==> config.mk <==
export PLATFORM = ihp-sg13g2
export DESIGN_NAME = pll_phase_sequencer
export DESIGN_NICKNAME = d
export VERILOG_FILES = /design/src/rtl/pll_seq_pkg.sv /design/src/rtl/pll_scanclk_gen.sv /design/src/rtl/pll_phase_sequencer.sv
export SDC_FILE = /design/constraint.sdc
export NUM_CORES = 1
export LEC_CHECK = 0
export BUFFER_PORTS_ARGS = -buffer_cell sg13g2_buf_1
export CELL_PAD_IN_SITES_DETAIL_PLACEMENT = 0
export CELL_PAD_IN_SITES_GLOBAL_PLACEMENT = 2
export CORE_ASPECT_RATIO = 1.2
export CORE_MARGIN = 24
export CORE_UTILIZATION = 35
export CTS_BUF_LIST = sg13g2_buf_8 sg13g2_buf_16
export DETAILED_ROUTE_END_ITERATION = 12
export PLACE_DENSITY_LB_ADDON = 0.15
export SYNTH_ARGS = -nofsm -noshare
export SYNTH_HDL_FRONTEND = slang
export SYNTH_HIERARCHICAL = 1
export SYNTH_SLANG_ARGS = --single-unit
==> constraint.sdc <==
create_clock -name clk -period 1.9 [get_ports clk]
set_input_delay 0.095 -clock clk [delete_from_list [all_inputs] [get_ports clk]]
set_output_delay 0.095 -clock clk [all_outputs]
set_load 0.03 [all_outputs]
==> src/rtl/pll_seq_pkg.sv <==
// Purpose : shared types and constants for the PLL phase sequencer.
// Latency : n/a (package: state encoding, fixed counter select, parameter defaults).
// Backpressure: n/a.
package pll_seq_pkg;

    typedef enum logic [2:0] {
        IDLE    = 3'd0,
        SWITCH  = 3'd1,
        PLAN    = 3'd2,
        STEP    = 3'd3,
        WAIT_LO = 3'd4,
        WAIT_HI = 3'd5,
        DONE    = 3'd6
    } state_t;

    // Phase steps are always applied to all PLL counters at once.
    localparam logic [2:0] PHASE_CNT_SEL = 3'b000;

    localparam int SCANCLK_HALF_DEF   = 4;
    localparam int SWITCH_CYCLES_DEF  = 8;
    localparam int TIMEOUT_CYCLES_DEF = 4096;

    // Shortest path around the 256-position phase ring: diff 1..128 is
    // walked upwards, 129..255 downwards in (256 - diff) steps.
    function automatic logic [7:0] step_count(input logic [7:0] diff);
        if (diff <= 8'd128)
            return diff;
        else
            return 8'd0 - diff;
    endfunction

endpackage

==> src/rtl/pll_scanclk_gen.sv <==
// Purpose : divides clk into the PLL scan clock and flags the cycle before each edge.
// Latency : first scanclk toggle half_period cycles after enable rises; drops low one cycle after enable falls.
// Backpressure: none; free-running while enable is high.
//
// Ports:
//   clk, rst_n   system clock, async active-low reset
//   enable       run the divider; low forces scanclk low and clears the count
//   half_period  clk cycles per scanclk half-period (>= 2)
//   scanclk      divided clock (registered)
//   rise_pulse   high in the clk cycle at whose end scanclk goes 0 -> 1
//   fall_pulse   high in the clk cycle at whose end scanclk goes 1 -> 0
module pll_scanclk_gen (
    input  logic       clk,
    input  logic       rst_n,
    input  logic       enable,
    input  logic [7:0] half_period,
    output logic       scanclk,
    output logic       rise_pulse,
    output logic       fall_pulse
);

    logic [7:0] cnt;
    logic       hit;

    assign hit        = enable && (cnt == (half_period - 8'd1));
    assign rise_pulse = hit && !scanclk;
    assign fall_pulse = hit && scanclk;

    always_ff @(posedge clk or negedge rst_n) begin
        if (!rst_n) begin
            cnt     <= 8'd0;
            scanclk <= 1'b0;
        end else if (!enable) begin
            cnt     <= 8'd0;
            scanclk <= 1'b0;
        end else if (hit) begin
            cnt     <= 8'd0;
            scanclk <= ~scanclk;
        end else begin
            cnt     <= cnt + 8'd1;
        end
    end

endmodule

==> src/rtl/pll_phase_sequencer.sv <==
// Purpose : applies a requested PLL input-clock source and phase via clkswitch and phase-step handshakes.
// Latency : busy rises the cycle after updatepll; each step costs ~2 scanclk periods plus the PLL phasedone turnaround.
// Backpressure: none; requests arriving while busy coalesce into one pending request served from DONE.
//
// Ports:
//   clk, rst_n                 system clock, async active-low reset
//   updatepll                  one-cycle request strobe; samples pll_clk_src / pll_clk_phase
//   pll_clk_src, pll_clk_phase requested source and phase (phase modulo 256)
//   phasedone                  PLL handshake, low while a step is in progress
//   phasecounterselect         constant all-counters select
//   phaseupdown, phasestep     step direction and strobe to the PLL
//   scanclk, clkswitch         PLL scan clock and clock-switch strobe
//   cur_src, cur_phase         setting last applied to the PLL
//   busy                       sequencer not idle
//   error                      sticky phasedone timeout (only with PLL_SEQ_TIMEOUT_EN)
//
// Build option: define PLL_SEQ_TIMEOUT_EN to enable the phasedone watchdog.
module pll_phase_sequencer #(
    parameter int SCANCLK_HALF   = pll_seq_pkg::SCANCLK_HALF_DEF,
    parameter int SWITCH_CYCLES  = pll_seq_pkg::SWITCH_CYCLES_DEF,
    parameter int TIMEOUT_CYCLES = pll_seq_pkg::TIMEOUT_CYCLES_DEF
) (
    input  logic       clk,
    input  logic       rst_n,
    input  logic       updatepll,
    input  logic       pll_clk_src,
    input  logic [7:0] pll_clk_phase,
    input  logic       phasedone,
    output logic [2:0] phasecounterselect,
    output logic       phaseupdown,
    output logic       phasestep,
    output logic       scanclk,
    output logic       clkswitch,
    output logic       cur_src,
    output logic [7:0] cur_phase,
    output logic       busy,
    output logic       error
);

    import pll_seq_pkg::*;

    localparam int             SW_W    = $clog2(SWITCH_CYCLES + 1);
    localparam logic [SW_W-1:0] SW_LAST = SW_W'(SWITCH_CYCLES - 1);

    state_t          state;
    state_t          state_nxt;
    logic            tgt_src;
    logic [7:0]      tgt_phase;
    logic            pending;
    logic [7:0]      steps;
    logic [SW_W-1:0] sw_cnt;
    logic [1:0]      rise_cnt;
    logic [7:0]      diff;
    logic            req_src;
    logic            scan_en;
    logic            rise_pulse;
    logic            fall_pulse;
    logic            timeout;

    assign phasecounterselect = PHASE_CNT_SEL;
    assign diff               = tgt_phase - cur_phase;
    // In DONE a same-cycle request is served straight away, so its source
    // must be compared before it lands in tgt_src.
    assign req_src            = updatepll ? pll_clk_src : tgt_src;

    pll_scanclk_gen u_scanclk (
        .clk         (clk),
        .rst_n       (rst_n),
        .enable      (scan_en),
        .half_period (8'(SCANCLK_HALF)),
        .scanclk     (scanclk),
        .rise_pulse  (rise_pulse),
        .fall_pulse  (fall_pulse)
    );

`ifdef PLL_SEQ_TIMEOUT_EN
    localparam int             WD_W    = $clog2(TIMEOUT_CYCLES + 1);
    localparam logic [WD_W-1:0] WD_LAST = WD_W'(TIMEOUT_CYCLES - 1);

    logic [WD_W-1:0] wd_cnt;
    logic            in_wait;

    assign in_wait = (state == WAIT_LO) || (state == WAIT_HI);
    // A phasedone transition in the last allowed cycle still counts as success.
    assign timeout = in_wait && (wd_cnt == WD_LAST) &&
                     (((state == WAIT_LO) && phasedone) ||
                      ((state == WAIT_HI) && !phasedone));

    // Restarts for every step: only time spent waiting on the PLL is counted.
    always_ff @(posedge clk or negedge rst_n) begin
        if (!rst_n) begin
            wd_cnt <= '0;
            error  <= 1'b0;
        end else begin
            wd_cnt <= in_wait ? wd_cnt + 1'b1 : '0;
            if (timeout)
                error <= 1'b1;
        end
    end
`else
    assign timeout = 1'b0;
    assign error   = 1'b0;
`endif

    // State register.
    always_ff @(posedge clk or negedge rst_n) begin
        if (!rst_n)
            state <= IDLE;
        else
            state <= state_nxt;
    end

    // Next-state logic.
    always_comb begin
        state_nxt = state;
        case (state)
            IDLE: begin
                if (updatepll)
                    state_nxt = (pll_clk_src != cur_src) ? SWITCH : PLAN;
            end
            SWITCH: begin
                if (sw_cnt == SW_LAST)
                    state_nxt = PLAN;
            end
            PLAN: begin
                state_nxt = (diff == 8'd0) ? DONE : STEP;
            end
            STEP: begin
                if (fall_pulse && (rise_cnt == 2'd2))
                    state_nxt = WAIT_LO;
            end
            WAIT_LO: begin
                if (!phasedone)
                    state_nxt = WAIT_HI;
                else if (timeout)
                    state_nxt = DONE;
            end
            WAIT_HI: begin
                if (phasedone)
                    state_nxt = (steps == 8'd1) ? DONE : STEP;
                else if (timeout)
                    state_nxt = DONE;
            end
            DONE: begin
                if (pending || updatepll)
                    state_nxt = (req_src != cur_src) ? SWITCH : PLAN;
                else
                    state_nxt = IDLE;
            end
            default: state_nxt = IDLE;
        endcase
    end

    // Output decode.
    always_comb begin
        phasestep = (state == STEP);
        clkswitch = (state == SWITCH);
        busy      = (state != IDLE);
        scan_en   = (state == STEP) || (state == WAIT_LO) || (state == WAIT_HI);
    end

    // Request capture and datapath.
    always_ff @(posedge clk or negedge rst_n) begin
        if (!rst_n) begin
            tgt_src     <= 1'b0;
            tgt_phase   <= 8'd0;
            pending     <= 1'b0;
            cur_src     <= 1'b0;
            cur_phase   <= 8'd0;
            steps       <= 8'd0;
            phaseupdown <= 1'b1;
            sw_cnt      <= '0;
            rise_cnt    <= 2'd0;
        end else begin
            if (updatepll) begin
                tgt_src   <= pll_clk_src;
                tgt_phase <= pll_clk_phase;
            end

            // DONE consumes whatever is pending (including a request arriving
            // in DONE itself); a timeout throws the pending request away.
            if (timeout || (state == DONE))
                pending <= 1'b0;
            else if (updatepll && (state != IDLE))
                pending <= 1'b1;

            sw_cnt <= (state == SWITCH) ? sw_cnt + 1'b1 : '0;
            if ((state == SWITCH) && (sw_cnt == SW_LAST))
                cur_src <= ~cur_src;

            // Direction is fixed here and held for the whole step sequence.
            if ((state == PLAN) && (diff != 8'd0)) begin
                phaseupdown <= (diff <= 8'd128);
                steps       <= step_count(diff);
            end

            if (state != STEP)
                rise_cnt <= 2'd0;
            else if (rise_pulse && (rise_cnt != 2'd2))
                rise_cnt <= rise_cnt + 2'd1;

            if ((state == WAIT_HI) && phasedone) begin
                cur_phase <= phaseupdown ? cur_phase + 8'd1 : cur_phase - 8'd1;
                steps     <= steps - 8'd1;
            end
        end
    end

endmodule
* Yosys cells after proc, flatten, opt, wreduce, memory -nomap -nowiden
Index checks and enable logic that the tools add are counted.
Widths: inputs -> output; s select.
** Storage, ports and cells
- Bits in latches :: 0
- Register bits :: 46
- ROM bits :: 0
- Word-level logic and storage cells :: 89
- Memories kept :: 0
- Bits of input ports :: 13
- Memory bits (writable) :: 0
** Cells by class
- Eq/ne operators :: 20
- Divide/modulo/power cells :: 0
- Bitwise gates (word level) :: 2
- Muxes and demuxes :: 25
- Magnitude comparators :: 1
- Add/subtract/negate cells :: 8
- $mul :: 0
- Reductions and logical operators :: 21
- Shifts and indexed selects :: 0
** Operators by type and width (count)
- $mux 8 :: 6
- $mux 3 :: 7
- $pmux 3 s7 :: 1
- $add 8x1->8 const B :: 2
- $sub 8x1->8 const B :: 2
- $mux 2 :: 5
- $ne 2x2->1 const B :: 5
- $eq 3x3->1 const B :: 3
- $logic_and 1x1->1 :: 9
- $eq 8x1->1 const B :: 1
- $eq 8x2->1 const B :: 1
- $le 8x8->1 const B :: 1
- $logic_not 8->1 :: 1
- $reduce_bool 8->1 :: 1
- $sub 1x8->8 const A :: 1
- $sub 8x8->8 :: 1
- $eq 3x2->1 const B :: 2
- $reduce_bool 2->1 :: 3
- $mux 1 :: 5
- $reduce_and 5->1 :: 1
- $add 4x1->4 const B :: 1
- $eq 4x3->1 const B :: 1
- $mux 4 :: 1
- $ne 2x1->1 const B :: 2
- 10 further kinds :: 14

* Depth between registers and ports, before layout
Gate-level depths: netlist of the first run.
- Depth after elaboration :: 8
- Gate-level depth with buffers :: 15
- Gate-level depth less buffers :: 14

* Cells and area by module
The synthesis of the first run kept the hierarchy.
** Modules (own cells, without submodules)
- pll_phase_sequencer :: seq. area each 1812.6 um^2, area an instance 4441.5 um^2, times used 1, cells each 301
- pll_scanclk_gen :: seq. area each 440.9 um^2, area an instance 1130.3 um^2, times used 1, cells each 77

* Worst setup path after synthesis of the first run
Ideal clock, no wire load.
- Path type :: register to register
- Start point :: register cur_phase[0]
- End point :: register steps[3]
- Stages on the path, launching flop included :: 12
- Setup slack :: -9 ps
- Arrival :: 1785 ps
- Period minus slack after synthesis :: 1909 ps
- Buffers on the path :: 2
- Cell sequence :: dfrbpq_1 -> buf_16 -> nand2b_2 -> a221oi_1 -> nor4_1 -> nor3_2 -> a21oi_2 -> nor4_2 -> o21ai_1 -> buf_4 -> o21ai_1 -> a21oi_1
** Between the ends
- Longest elaborated chain between the ends :: 5
** Ends and longest elaborated chain
- start: declaration :: RTL line pll_phase_sequencer.sv:35 : output logic [7:0] cur_phase,
- start signal: assignment :: RTL line pll_phase_sequencer.sv:203 : cur_phase <= phaseupdown ? cur_phase + 8'd1 : cur_phase - 8'd1;
- $sub 8x8->8 * :: RTL line pll_phase_sequencer.sv:61 : assign diff = tgt_phase - cur_phase;
- $sub 1x8->8 / $le 8x8->1 (equally long branches) :: RTL line pll_seq_pkg.sv:29, pll_seq_pkg.sv:26
- $mux 8 :: RTL line pll_seq_pkg.sv:26 : if (diff <= 8'd128)
- $mux 8 :: RTL line pll_phase_sequencer.sv:192 : if ((state == PLAN) && (diff != 8'd0)) begin
- $mux 8 :: RTL line pll_phase_sequencer.sv:202 : if ((state == WAIT_HI) && phasedone) begin
- end signal: assignment :: RTL line pll_phase_sequencer.sv:194 : steps <= step_count(diff);
- end signal: assignment :: RTL line pll_phase_sequencer.sv:204 : steps <= steps - 8'd1;
- end: declaration :: RTL line pll_phase_sequencer.sv:50 : logic [7:0] steps;
Every way passes the cells marked *; elsewhere a longest branch is shown, timed or not. The select of a mux whose other input is x is not followed.
A chain may end at the register's enable or synchronous reset.

* Worst setup path in the final report of the first run
- Start point :: register tgt_phase[0]
- End point :: register steps[0]
** Between the ends
- Longest elaborated chain between the ends :: 5
** Ends and longest elaborated chain
- start: declaration :: RTL line pll_phase_sequencer.sv:48 : logic [7:0] tgt_phase;
- start signal: assignment :: RTL line pll_phase_sequencer.sv:177 : tgt_phase <= pll_clk_phase;
- $sub 8x8->8 * :: RTL line pll_phase_sequencer.sv:61
- $sub 1x8->8 / $le 8x8->1 (equally long branches) :: RTL line pll_seq_pkg.sv:29, pll_seq_pkg.sv:26
- $mux 8 :: RTL line pll_seq_pkg.sv:26
- $mux 8 :: RTL line pll_phase_sequencer.sv:192
- $mux 8 :: RTL line pll_phase_sequencer.sv:202
Marks and branches as above.

==> impl_metrics.json, run 1 <==
{
  "vias": 2661,
  "fin_skew_ns": 0.002611,
  "dr.pass1.iters": 4,
  "vias_per_cell": 5.544,
  "fp.dieW_um": 163.2,
  "seqPwrFrac_pct": 44.2,
  "pwr-share-comb_pct": 40.8,
  "ioPinCount": 31,
  "clock_sinks": 46,
  "ant_nets": 0,
  "layout.cells.non_filler": 480,
  "ys_types": 37,
  "setup_violations": 0,
  "yosysSeqAreaShare_pct": 40.44,
  "coreArea_mm2": 0.01518,
  "fin_crit_ns": 1.801,
  "synth_top_cell_by_area": "dfrbpq_1",
  "critPathCaptureType": "register",
  "maxSlewViolCount": 0,
  "first_iter_violations": 138,
  "vdd_ir_drop_max_v": 0.006840,
  "syn-cell-area_mm2": 0.005572,
  "row_count": 35,
  "ys_ff_latch": 46,
  "grt_pass1_vias": 2678,
  "cts_tree": "built",
  "drive_gt1_share_pct": 7.500,
  "antenna_found_initial": 0,
  "powerDensity_mw_per_mm2": 630.4,
  "maxCapViolations": 0,
  "power.internal_w": 0.002728,
  "numCtsBuffers": 9,
  "yosysTopAreaCellShare_pct": 40.44,
  "grt_use_total_pct": 4.880,
  "max_freq_ghz": 0.5551,
  "min_path_type": "in2reg",
  "hpwlAfterDp_um": 8085,
  "tapCellCount": 0,
  "synthFlopType": "dfrbpq_1",
  "setup_slack_ns": 0.09853,
  "setup_tns_ns": 0,
  "hold_path_end": "tgt_phase[4]$_DFFE_PN0P_",
  "dieArea_mm2": 0.03039,
  "drv_fanout": 0,
  "holdPathStages": 3,
  "num_antenna_cells": 0,
  "synth_area_per_cell_um2": 14.74,
  "ctsRootBufferMaster": "buf_8",
  "synth_common_cells": "nor2_1, dfrbpq_1, nand2_1",
  "final_util_pct": 42.71,
  "crit_type": "reg2reg",
  "start_util_pct": 36.71,
  "hold_ws_ns": 0.07712,
  "dr_wl_metal3_um": 4016,
  "worst_slew_pin_slew_ns": 0.4099,
  "p_sw_share_pct": 33.24,
  "synthCells": 378,
  "hold_start": "pll_clk_phase[4]",
  "critPathRequiredTime_ns": 1.96,
  "clk_pin_slew_ns": 0.03,
  "syn2layout_area_growth_pct": 16.35,
  "crit_arrival_ns": 1.86,
  "drt-metal2-wl_um": 6148,
  "rr_endpoint": "steps[0]$_DFFE_PN0P_",
  "numPortBuffers": 26,
  "ff2ff_path_depth": 10,
  "clock_latency_ns": 0.18,
  "cts.path.max_buffers": 2,
  "wirelength_um": 10390,
  "crit_path_start_kind": "register",
  "grt_pass1_wl_um": 16660,
  "power_leakage_nw": 559.4,
  "wl_per_cell_um": 21.65,
  "final_net_count": 493,
  "synth.most_common_cell": "nor2_1",
  "fin_crit_sh_pct": 94.81,
  "power.switching_w": 0.001358,
  "synth_warnings": 4,
  "path_max_fanout": 6,
  "dp_slack_ns": -0.02476,
  "grt_start_max_net_pins": 9,
  "r2r_slack_ns": 0.1,
  "final-hold-violation-count": 0,
  "htreeDepth": 3,
  "gp_congestion": 0.4851,
  "fp.dieH_um": 186.2,
  "overflow": 0,
  "yosys-top-cells-area": "dfrbpq_1, xnor2_1, nor2_1",
  "maxSlewHeadroom_pct": 83.65,
  "wl_metal4_um": 214,
  "drcViolationCount": 0,
  "status": "completed",
  "p_clk_share_pct": 14.9,
  "r2r_start": "tgt_phase[0]$_DFFE_PN0P_",
  "dp_cells": 450,
  "grt_setup_unrepaired": "true"
}
[critical path: stages, from the launching register on]
cell and delay, ns:
dfrbpq_1 0.18, nand2b_2 0.13, a221oi_1 0.27, nor4_2 0.10
or3_2 0.22, xnor2_1 0.11, a22oi_1 0.16, o21ai_1 0.18
buf_4 0.16, and3_1 0.12, or3_1 0.07
[per-stage QoR]
step / power, W / cell area [µm²]
4_1_cts: 0.004006 / 6281
5_1_grt: 0.004378 / 6483
3_5_place_dp: 0.003369 / 6049
6_report: 0.004087 / 6483
3_3_place_gp: 0.003358 / 6049
2_1_floorplan: 0.002996 / 5761
[flip-flops by register name (all words and copies together) (netlist names), 2 cells and up]
signal         count
cur_phase          8
steps              8
tgt_phase          8
u_scanclk/cnt      8
sw_cnt             4
state              3
rise_cnt           2
[placed cells by master, fill, tap and decap left out, types with 2 or more instances in the layout]
cell type and n:
buf_8 10, nor2_1 48, mux2_2 3, tielo 24, xnor2_1 29, nor3_2 3
buf_2 4, inv_1 27, and2_1 3, or3_1 3, or3_2 3, a22oi_1 5
nand3_1 22, nor4_2 4, xor2_1 17, nor2b_1 10, nand2b_1 14, nand4_1 5
nand2_1 29, dfrbpq_1 45, o21ai_1 22, a221oi_1 4, nor3_1 12, buf_1 75
and3_1 2, a21oi_1 26, mux2_1 8, nand3b_1 3, tiehi 4, a21oi_2 4
or2_1 3
[cell families after synthesis]
logic type	Yosys count	share of synthesized area [%]
AOI/OAI and AO/OA	63	11.33
xor gates and xnor gates	46	11.98
buffers and inverters	41	5.373
DFF	46	40.44
muxes	11	3.680
other	2	0.2605
and+or+nand+nor	169	26.93
[cell type report]
| cell class | instances | area (µm²) |
|---|---|---|
| sequential | 46 | 2255 |
| tie | 28 | 203.2 |
| clock buffer | 9 | 212.3 |
| inverter | 25 | 136.1 |
| clock inverter | 2 | 10.89 |
| fill | 994 | 8695 |
| timing repair buffer | 81 | 618.7 |
| multi-input combinational | 289 | 3046 |
[worst max path at each step]
| stage | startpoint | endpoint | slack [ns] | cells after the start |
|---|---|---|---|---|
| floorplan | cur_phase[0]$_DFFE_PN0P_ | steps[3]$_DFFE_PN0P_ | 0.002 | 11 |
| global placement | cur_phase[2]$_DFFE_PN0P_ | steps[0]$_DFFE_PN0P_ | 0.03 | 10 |
| detailed placement | cur_phase[2]$_DFFE_PN0P_ | steps[0]$_DFFE_PN0P_ | -0.02 | 10 |
| CTS | cur_phase[2]$_DFFE_PN0P_ | steps[1]$_DFFE_PN0P_ | 0.002 | 10 |
| global route | tgt_phase[0]$_DFFE_PN0P_ | steps[4]$_DFFE_PN0P_ | -0.02 | 12 |
| finish | tgt_phase[0]$_DFFE_PN0P_ | steps[0]$_DFFE_PN0P_ | 0.1 | 10 |
[metal layers]
metal,share of wire [%],GRT usage (%)
Metal2,59,13.39
Metal5,0.14,0
Metal3,39,6.896
Metal4,2.1,0
[power groups by stage]
stage          clock (W)  combinational (W)  sequential, W
6_report        0.000610            0.00167        0.00181
3_5_place_dp           0            0.00155        0.00182
2_1_floorplan          0            0.00115        0.00184
3_3_place_gp           0            0.00154        0.00182
4_1_cts         0.000632            0.00157        0.00181
5_1_grt         0.000671            0.00187        0.00184
[timing repair]
item                       CTS  global route
hold buffers                 0             0
pin swaps                    2            13
setup endpoints to repair    2            12
gates resized for setup      1            10
setup buffers                1            18
Note: power is estimated with default switching activity, not from simulation.
==> run 2: changes to the inputs <==
Settings changed: CORE_ASPECT_RATIO 1.2 to 0.9, SYNTH_HIERARCHICAL 1 to unset.
==> impl_metrics.json, run 2 <==
{
  "drv_fanout": 0,
  "finalPower_w": 0.004010,
  "grt_pass1_vias": 2575,
  "crit_path_start_kind": "register",
  "start_util_pct": 37.07,
  "seqCellArea_mm2": 0.002257,
  "vdd_ir_drop_max_v": 0.009452,
  "dr.pass1.iters": 4,
  "maxCapViolations": 0,
  "final_common_cell": "buf_1",
  "nFillCells": 895,
  "wirelength_um": 9533,
  "htreeDepth": 3,
  "syn2layout_area_growth_pct": 11.99,
  "vias": 2393,
  "critPathRequiredTime_ns": 1.94,
  "num_antenna_cells": 0,
  "ys_ff_latch": 46,
  "yosysTopAreaCellShare_pct": 43.28,
  "overflow": 0,
  "critPathCaptureType": "register",
  "ff2ff_path_depth": 12,
  "clock_sinks": 46,
  "drcViolationCount": 0,
  "clk_pin_slew_ns": 0.03,
  "power_leakage_nw": 533.7,
  "ctsRootBufferMaster": "buf_8",
  "postLayoutCellArea_mm2": 0.005831,
  "yosysSeqAreaShare_pct": 43.28,
  "setup_violations": 0,
  "path_max_fanout": 7,
  "rr_endpoint": "steps[1]$_DFFE_PN0P_",
  "drive_gt1_share_pct": 6.683,
  "clock_latency_ns": 0.17,
  "coreArea_mm2": 0.01405,
  "ys_types": 33,
  "fin_skew_ns": 0.002505,
  "maxSlewViolCount": 0,
  "ant_nets": 0,
  "synth_top_cell_by_area": "dfrbpq_1",
  "synth_common_cells": "dfrbpq_1, nor2_1, nand2_1",
  "min_path_type": "in2reg",
  "synth.most_common_cell": "dfrbpq_1",
  "postCtsHoldBufs": 0,
  "wl_per_cell_um": 23.60,
  "final_net_count": 412,
  "fin_crit_ns": 1.796,
  "ioPinCount": 31,
  "r2r_start": "cur_phase[2]$_DFFE_PN0P_",
  "gp_congestion": 0.4677,
  "r2r_slack_ns": 0.10,
  "numPortBuffers": 26,
  "holdPathStages": 3,
  "hpwlAfterDp_um": 7437,
  "synthCells": 340,
  "max_freq_ghz": 0.5567,
  "final-hold-violation-count": 0,
  "numCtsBuffers": 9,
  "crit_arrival_ns": 1.84,
  "tapCellCount": 0,
  "fin_crit_sh_pct": 94.54,
  "crit_type": "reg2reg",
  "synth_warnings": 1,
  "grt_pass1_wl_um": 15590,
  "syn-cell-area_mm2": 0.005207,
  "status": "completed",
  "grt_use_total_pct": 4.725,
  "powerDensity_mw_per_mm2": 687.6,
  "dieArea_mm2": 0.02891,
  "yosys-top-cells-area": "dfrbpq_1, xnor2_1, nor2_1",
  "worst_slew_pin_slew_ns": 0.2707,
  "fp.dieW_um": 176.6,
  "maxSlewHeadroom_pct": 89.20,
  "first_iter_violations": 71,
  "layout_common_cells": "buf_1, nor2_1, dfrbpq_1",
  "multi_input_area_mm2": 0.002743,
  "hold_start": "pll_clk_phase[3]",
  "hold_path_end": "tgt_phase[3]$_DFFE_PN0P_",
  "synth_area_per_cell_um2": 15.32,
  "crit_start": "cur_phase[2]$_DFFE_PN0P_",
  "place_area_mm2": 0.005521,
  "vias_per_cell": 5.923,
  "cts_tree": "built",
  "synthFlopType": "dfrbpq_1",
  "antenna_found_initial": 0,
  "row_count": 29,
  "cts.path.max_buffers": 2,
  "grt_start_max_net_pins": 9,
  "fp.dieH_um": 163.7
}
run 2: per-layer routing:
| layer | wire [µm] | share of wire (%) | track usage (%) | vias to the layer above |
|---|---|---|---|---|
| Metal1 | - | - | - | 1302 |
| Metal2 | 4781 | 50 | 10.58 | 1084 |
| Metal3 | 4720 | 50 | 8.520 | 7 |
| Metal4 | 31 | 0.33 | 0 | 0 |
| Metal5 | 0 | 0 | 0 | - |
run 2: area by class of cell:
| class | instances | area share [%] |
|---|---|---|
| Tie cell | 4 | 0.4978 |
| Clock inverter | 7 | 0.6534 |
| Inverter | 20 | 1.867 |
| Clock buffer | 9 | 3.640 |
| Multi-Input combinational cell | 260 | 47.04 |
| Timing Repair Buffer | 58 | 7.592 |
| Sequential cell | 46 | 38.71 |
run 2: cells by family (layout without fill, tap and decap cells):
family	after synthesis	in the layout	synth area share, %
AND/OR/NAND/NOR	147	147	24.29
XOR/XNOR	43	43	11.99
multiplexers	11	11	3.833
other	1	4	0.1394
flip-flops	46	46	43.28
buffers and inverters	33	94	4.809
AO/OA/AOI/OAI	59	59	11.67
run 2: how the worst max path moves through the flow:
stage	endpoint	slack, ns	cells after the start
5_1_grt	steps[1]$_DFFE_PN0P_	-0.01	12
6_report	steps[1]$_DFFE_PN0P_	0.10	12
3_5_place_dp	steps[3]$_DFFE_PN0P_	-0.06	10
2_1_floorplan	steps[4]$_DFFE_PN0P_	-0.007	11
3_3_place_gp	steps[4]$_DFFE_PN0P_	0.01	10
4_1_cts	steps[1]$_DFFE_PN0P_	0.03	11
run 2: through the flow:
step / instances / TNS (ns) / util, % / hold slack (ns) / worst slack, ns
finish: 404 / 0 / 41.51 / 0.08011 / 0.1037
global route: 404 / -0.02527 / 41.51 / 0.06793 / -0.01039
CTS: 403 / 0 / 41.31 / 0.06927 / 0.03491
detailed placement: 385 / -0.2413 / 39.30 / 0.2601 / -0.05912
global placement: 385 / 0 / 39.30 / 0.2551 / 0.01334
floorplan: 343 / -0.01061 / - / 0.1920 / -0.006928
run 2: timing repair:
item / 4_1_cts / 5_1_grt
setup buffers: 2 / 1
gates resized for setup: 0 / 3
cloned: 0 / 0
setup endpoints to repair: 5 / 9
pin swaps: 2 / 2
run 2: where the power goes:
| part | total [W] | internal, W | switching [W] |
|---|---|---|---|
| logic | 0.00157 | 0.000669 | 0.000905 |
| registers | 0.00181 | 0.00165 | 0.000164 |
| clock network | 0.000625 | 0.000360 | 0.000265 |
run 2: critical path, cell delays in order, from the launching register on:
cell,delay (ns)
dfrbpq_2,0.20
inv_1,0.05
buf_1,0.12
o21ai_1,0.14
nor4_2,0.22
nor3_2,0.10
a221oi_1,0.21
nor4_2,0.09
buf_8,0.09
a21oi_2,0.07
mux2_1,0.17
xnor2_1,0.10
o21ai_1,0.10
==> run 3: changes to the inputs <==
==> constraint.sdc (replaced) <==
create_clock -name clk -period 1.9 [get_ports clk]
set_input_delay 0 -clock clk [delete_from_list [all_inputs] [get_ports clk]]
set_output_delay 0 -clock clk [all_outputs]
set_load 0.03 [all_outputs]
==> impl_metrics.json, run 3 (synthesis gave the netlist of run 2 again) <==
{
  "wl_per_cell_um": 23.31,
  "ctsRootBufferMaster": "buf_8",
  "final-hold-violation-count": 0,
  "setup_violations": 0,
  "critPathCaptureType": "register",
  "ant_nets": 0,
  "final_util_pct": 42.31,
  "tapCellCount": 0,
  "drive_gt1_share_pct": 6.326,
  "grt_start_max_net_pins": 9,
  "clock_latency_ns": 0.18,
  "critPathRequiredTime_ns": 1.94,
  "crit_path_start_kind": "register",
  "final_net_count": 419,
  "min_path_type": "in2reg",
  "fin_crit_sh_pct": 93.50,
  "grt_use_total_pct": 4.848,
  "syn2layout_area_growth_pct": 14.15,
  "first_iter_violations": 106,
  "power_leakage_nw": 529.7,
  "pwr-share-comb_pct": 39.4,
  "wirelength_um": 9582,
  "fp.dieW_um": 176.6,
  "row_count": 29,
  "dieArea_mm2": 0.02891,
  "gp_congestion": 0.4681,
  "fp.dieH_um": 163.7,
  "hpwlAfterDp_um": 7481,
  "drcViolationCount": 0,
  "coreArea_mm2": 0.01405,
  "metal4_usage_pct": 0,
  "maxSlewHeadroom_pct": 88.67,
  "fin_crit_ns": 1.777,
  "seqPwrFrac_pct": 44.9,
  "start_util_pct": 37.07,
  "maxSlewViolCount": 0,
  "dr.pass1.iters": 4,
  "grt_pass1_vias": 2628,
  "hold_ws_ns": 0.03056,
  "p_sw_share_pct": 33.28,
  "crit_arrival_ns": 1.82,
  "clk_pin_slew_ns": 0.03,
  "fin_skew_ns": 0.004925,
  "finalPower_w": 0.004021,
  "status": "completed",
  "grt_pass1_wl_um": 15850,
  "ioPinCount": 31,
  "max_freq_ghz": 0.5629,
  "antenna_found_initial": 0,
  "power.internal_w": 0.002682,
  "cts_tree": "built",
  "setup_tns_ns": 0,
  "crit_type": "reg2reg",
  "layout_common_cells": "buf_1, nor2_1, dfrbpq_1",
  "p_clk_share_pct": 15.6,
  "clock_sinks": 46,
  "path_max_fanout": 4,
  "drv_fanout": 0,
  "htreeDepth": 3,
  "worst_slew_pin_slew_ns": 0.2842,
  "num_antenna_cells": 0,
  "numCtsBuffers": 9,
  "vias_per_cell": 5.876,
  "vdd_ir_drop_max_v": 0.006827,
  "powerDensity_mw_per_mm2": 676.6,
  "final_common_cell": "buf_1",
  "power.switching_w": 0.001339,
  "overflow": 0,
  "top_usage_layer": "Metal2",
  "vias": 2415,
  "use_metal2_pct": 11.03,
  "maxCapViolations": 0,
  "cts.path.max_buffers": 2,
  "use_metal3_pct": 8.604,
  "numPortBuffers": 26
}
-- run 3: cell count changes in the layout (fill, tap and decap cells not counted) --
cell	change
dlygate4sd3_1	+7
buf_2	-1
buf_1	+1
-- run 3: cell type report --
class                      count  area [µm²]
fill                         885        8105
multi-input combinational    260        2743
sequential                    46        2257
timing repair buffer          65       555.2
clock buffer                   9       212.3
inverter                      20       108.9
clock inverter                 7       38.10
tie                            4       29.03
-- run 3: critical path, stage by stage (launching register included) --
cell and delay (ns):
dfrbpq_1 0.19, nand2b_2 0.13, a221oi_1 0.14, buf_2 0.13, or3_2 0.13, mux2_1 0.16, a22oi_1 0.14, nor3_2 0.06
buf_1 0.11, a21oi_2 0.10, mux2_1 0.17, xnor2_1 0.10, o21ai_1 0.10
-- run 3: metrics by stage --
stage | cells | worst slack [ns] | area [µm²]
2_1_floorplan | 343 | -0.006928 | 5262
3_3_place_gp | 385 | 0.01334 | 5519
3_5_place_dp | 385 | -0.06636 | 5519
4_1_cts | 410 | 0.03178 | 5917
5_1_grt | 411 | -0.01977 | 5944
6_report | 411 | 0.1235 | 5944
-- run 3: final timing paths --
| kind | slack (ns) | from | cells after the start | end |
|---|---|---|---|---|
| worst min-delay path | 0.03 | pll_clk_phase[0] | 2 | tgt_phase[0]$_DFFE_PN0P_ |
| max in group asynchronous | 1.21 | rst_n | 3 | u_scanclk.cnt[3]$_DFF_PN0_ |
| worst max-delay path | 0.12 | tgt_phase[0]$_DFFE_PN0P_ | 12 | steps[1]$_DFFE_PN0P_ |
| min in group asynchronous | 0.16 | rst_n | 1 | cur_phase[6]$_DFFE_PN0P_ |
| worst max register to register | 0.12 | tgt_phase[0]$_DFFE_PN0P_ | 12 | steps[1]$_DFFE_PN0P_ |
| worst min register to register | 0.30 | u_scanclk.cnt[0]$_DFF_PN0_ | 1 | u_scanclk.cnt[0]$_DFF_PN0_ |
-- run 3: power by group through the flow --
stage | Combinational, W | Sequential, W | Clock, W
after floorplan | 0.00113 | 0.00184 | 0
final | 0.00159 | 0.00181 | 0.000628
after CTS | 0.00159 | 0.00181 | 0.000646
after global placement | 0.00152 | 0.00182 | 0
after global routing | 0.00179 | 0.00184 | 0.000689
after detailed placement | 0.00153 | 0.00182 | 0
-- run 3: per-layer routing --
metal   vias to the layer above  wire length [µm]
Metal2                     1091              4784
Metal5                        -                 0
Metal3                        6              4764
Metal1                     1318                 -
Metal4                        0                33
-- run 3: timing repair --
| item | in CTS | in global routing |
|---|---|---|
| setup buffers | 2 | 1 |
| setup endpoints to repair | 5 | 9 |
| gates resized for setup | 0 | 3 |
| pin swaps | 2 | 3 |
| hold buffers | 7 | 0 |
| hold endpoints to repair | 7 | 0 |
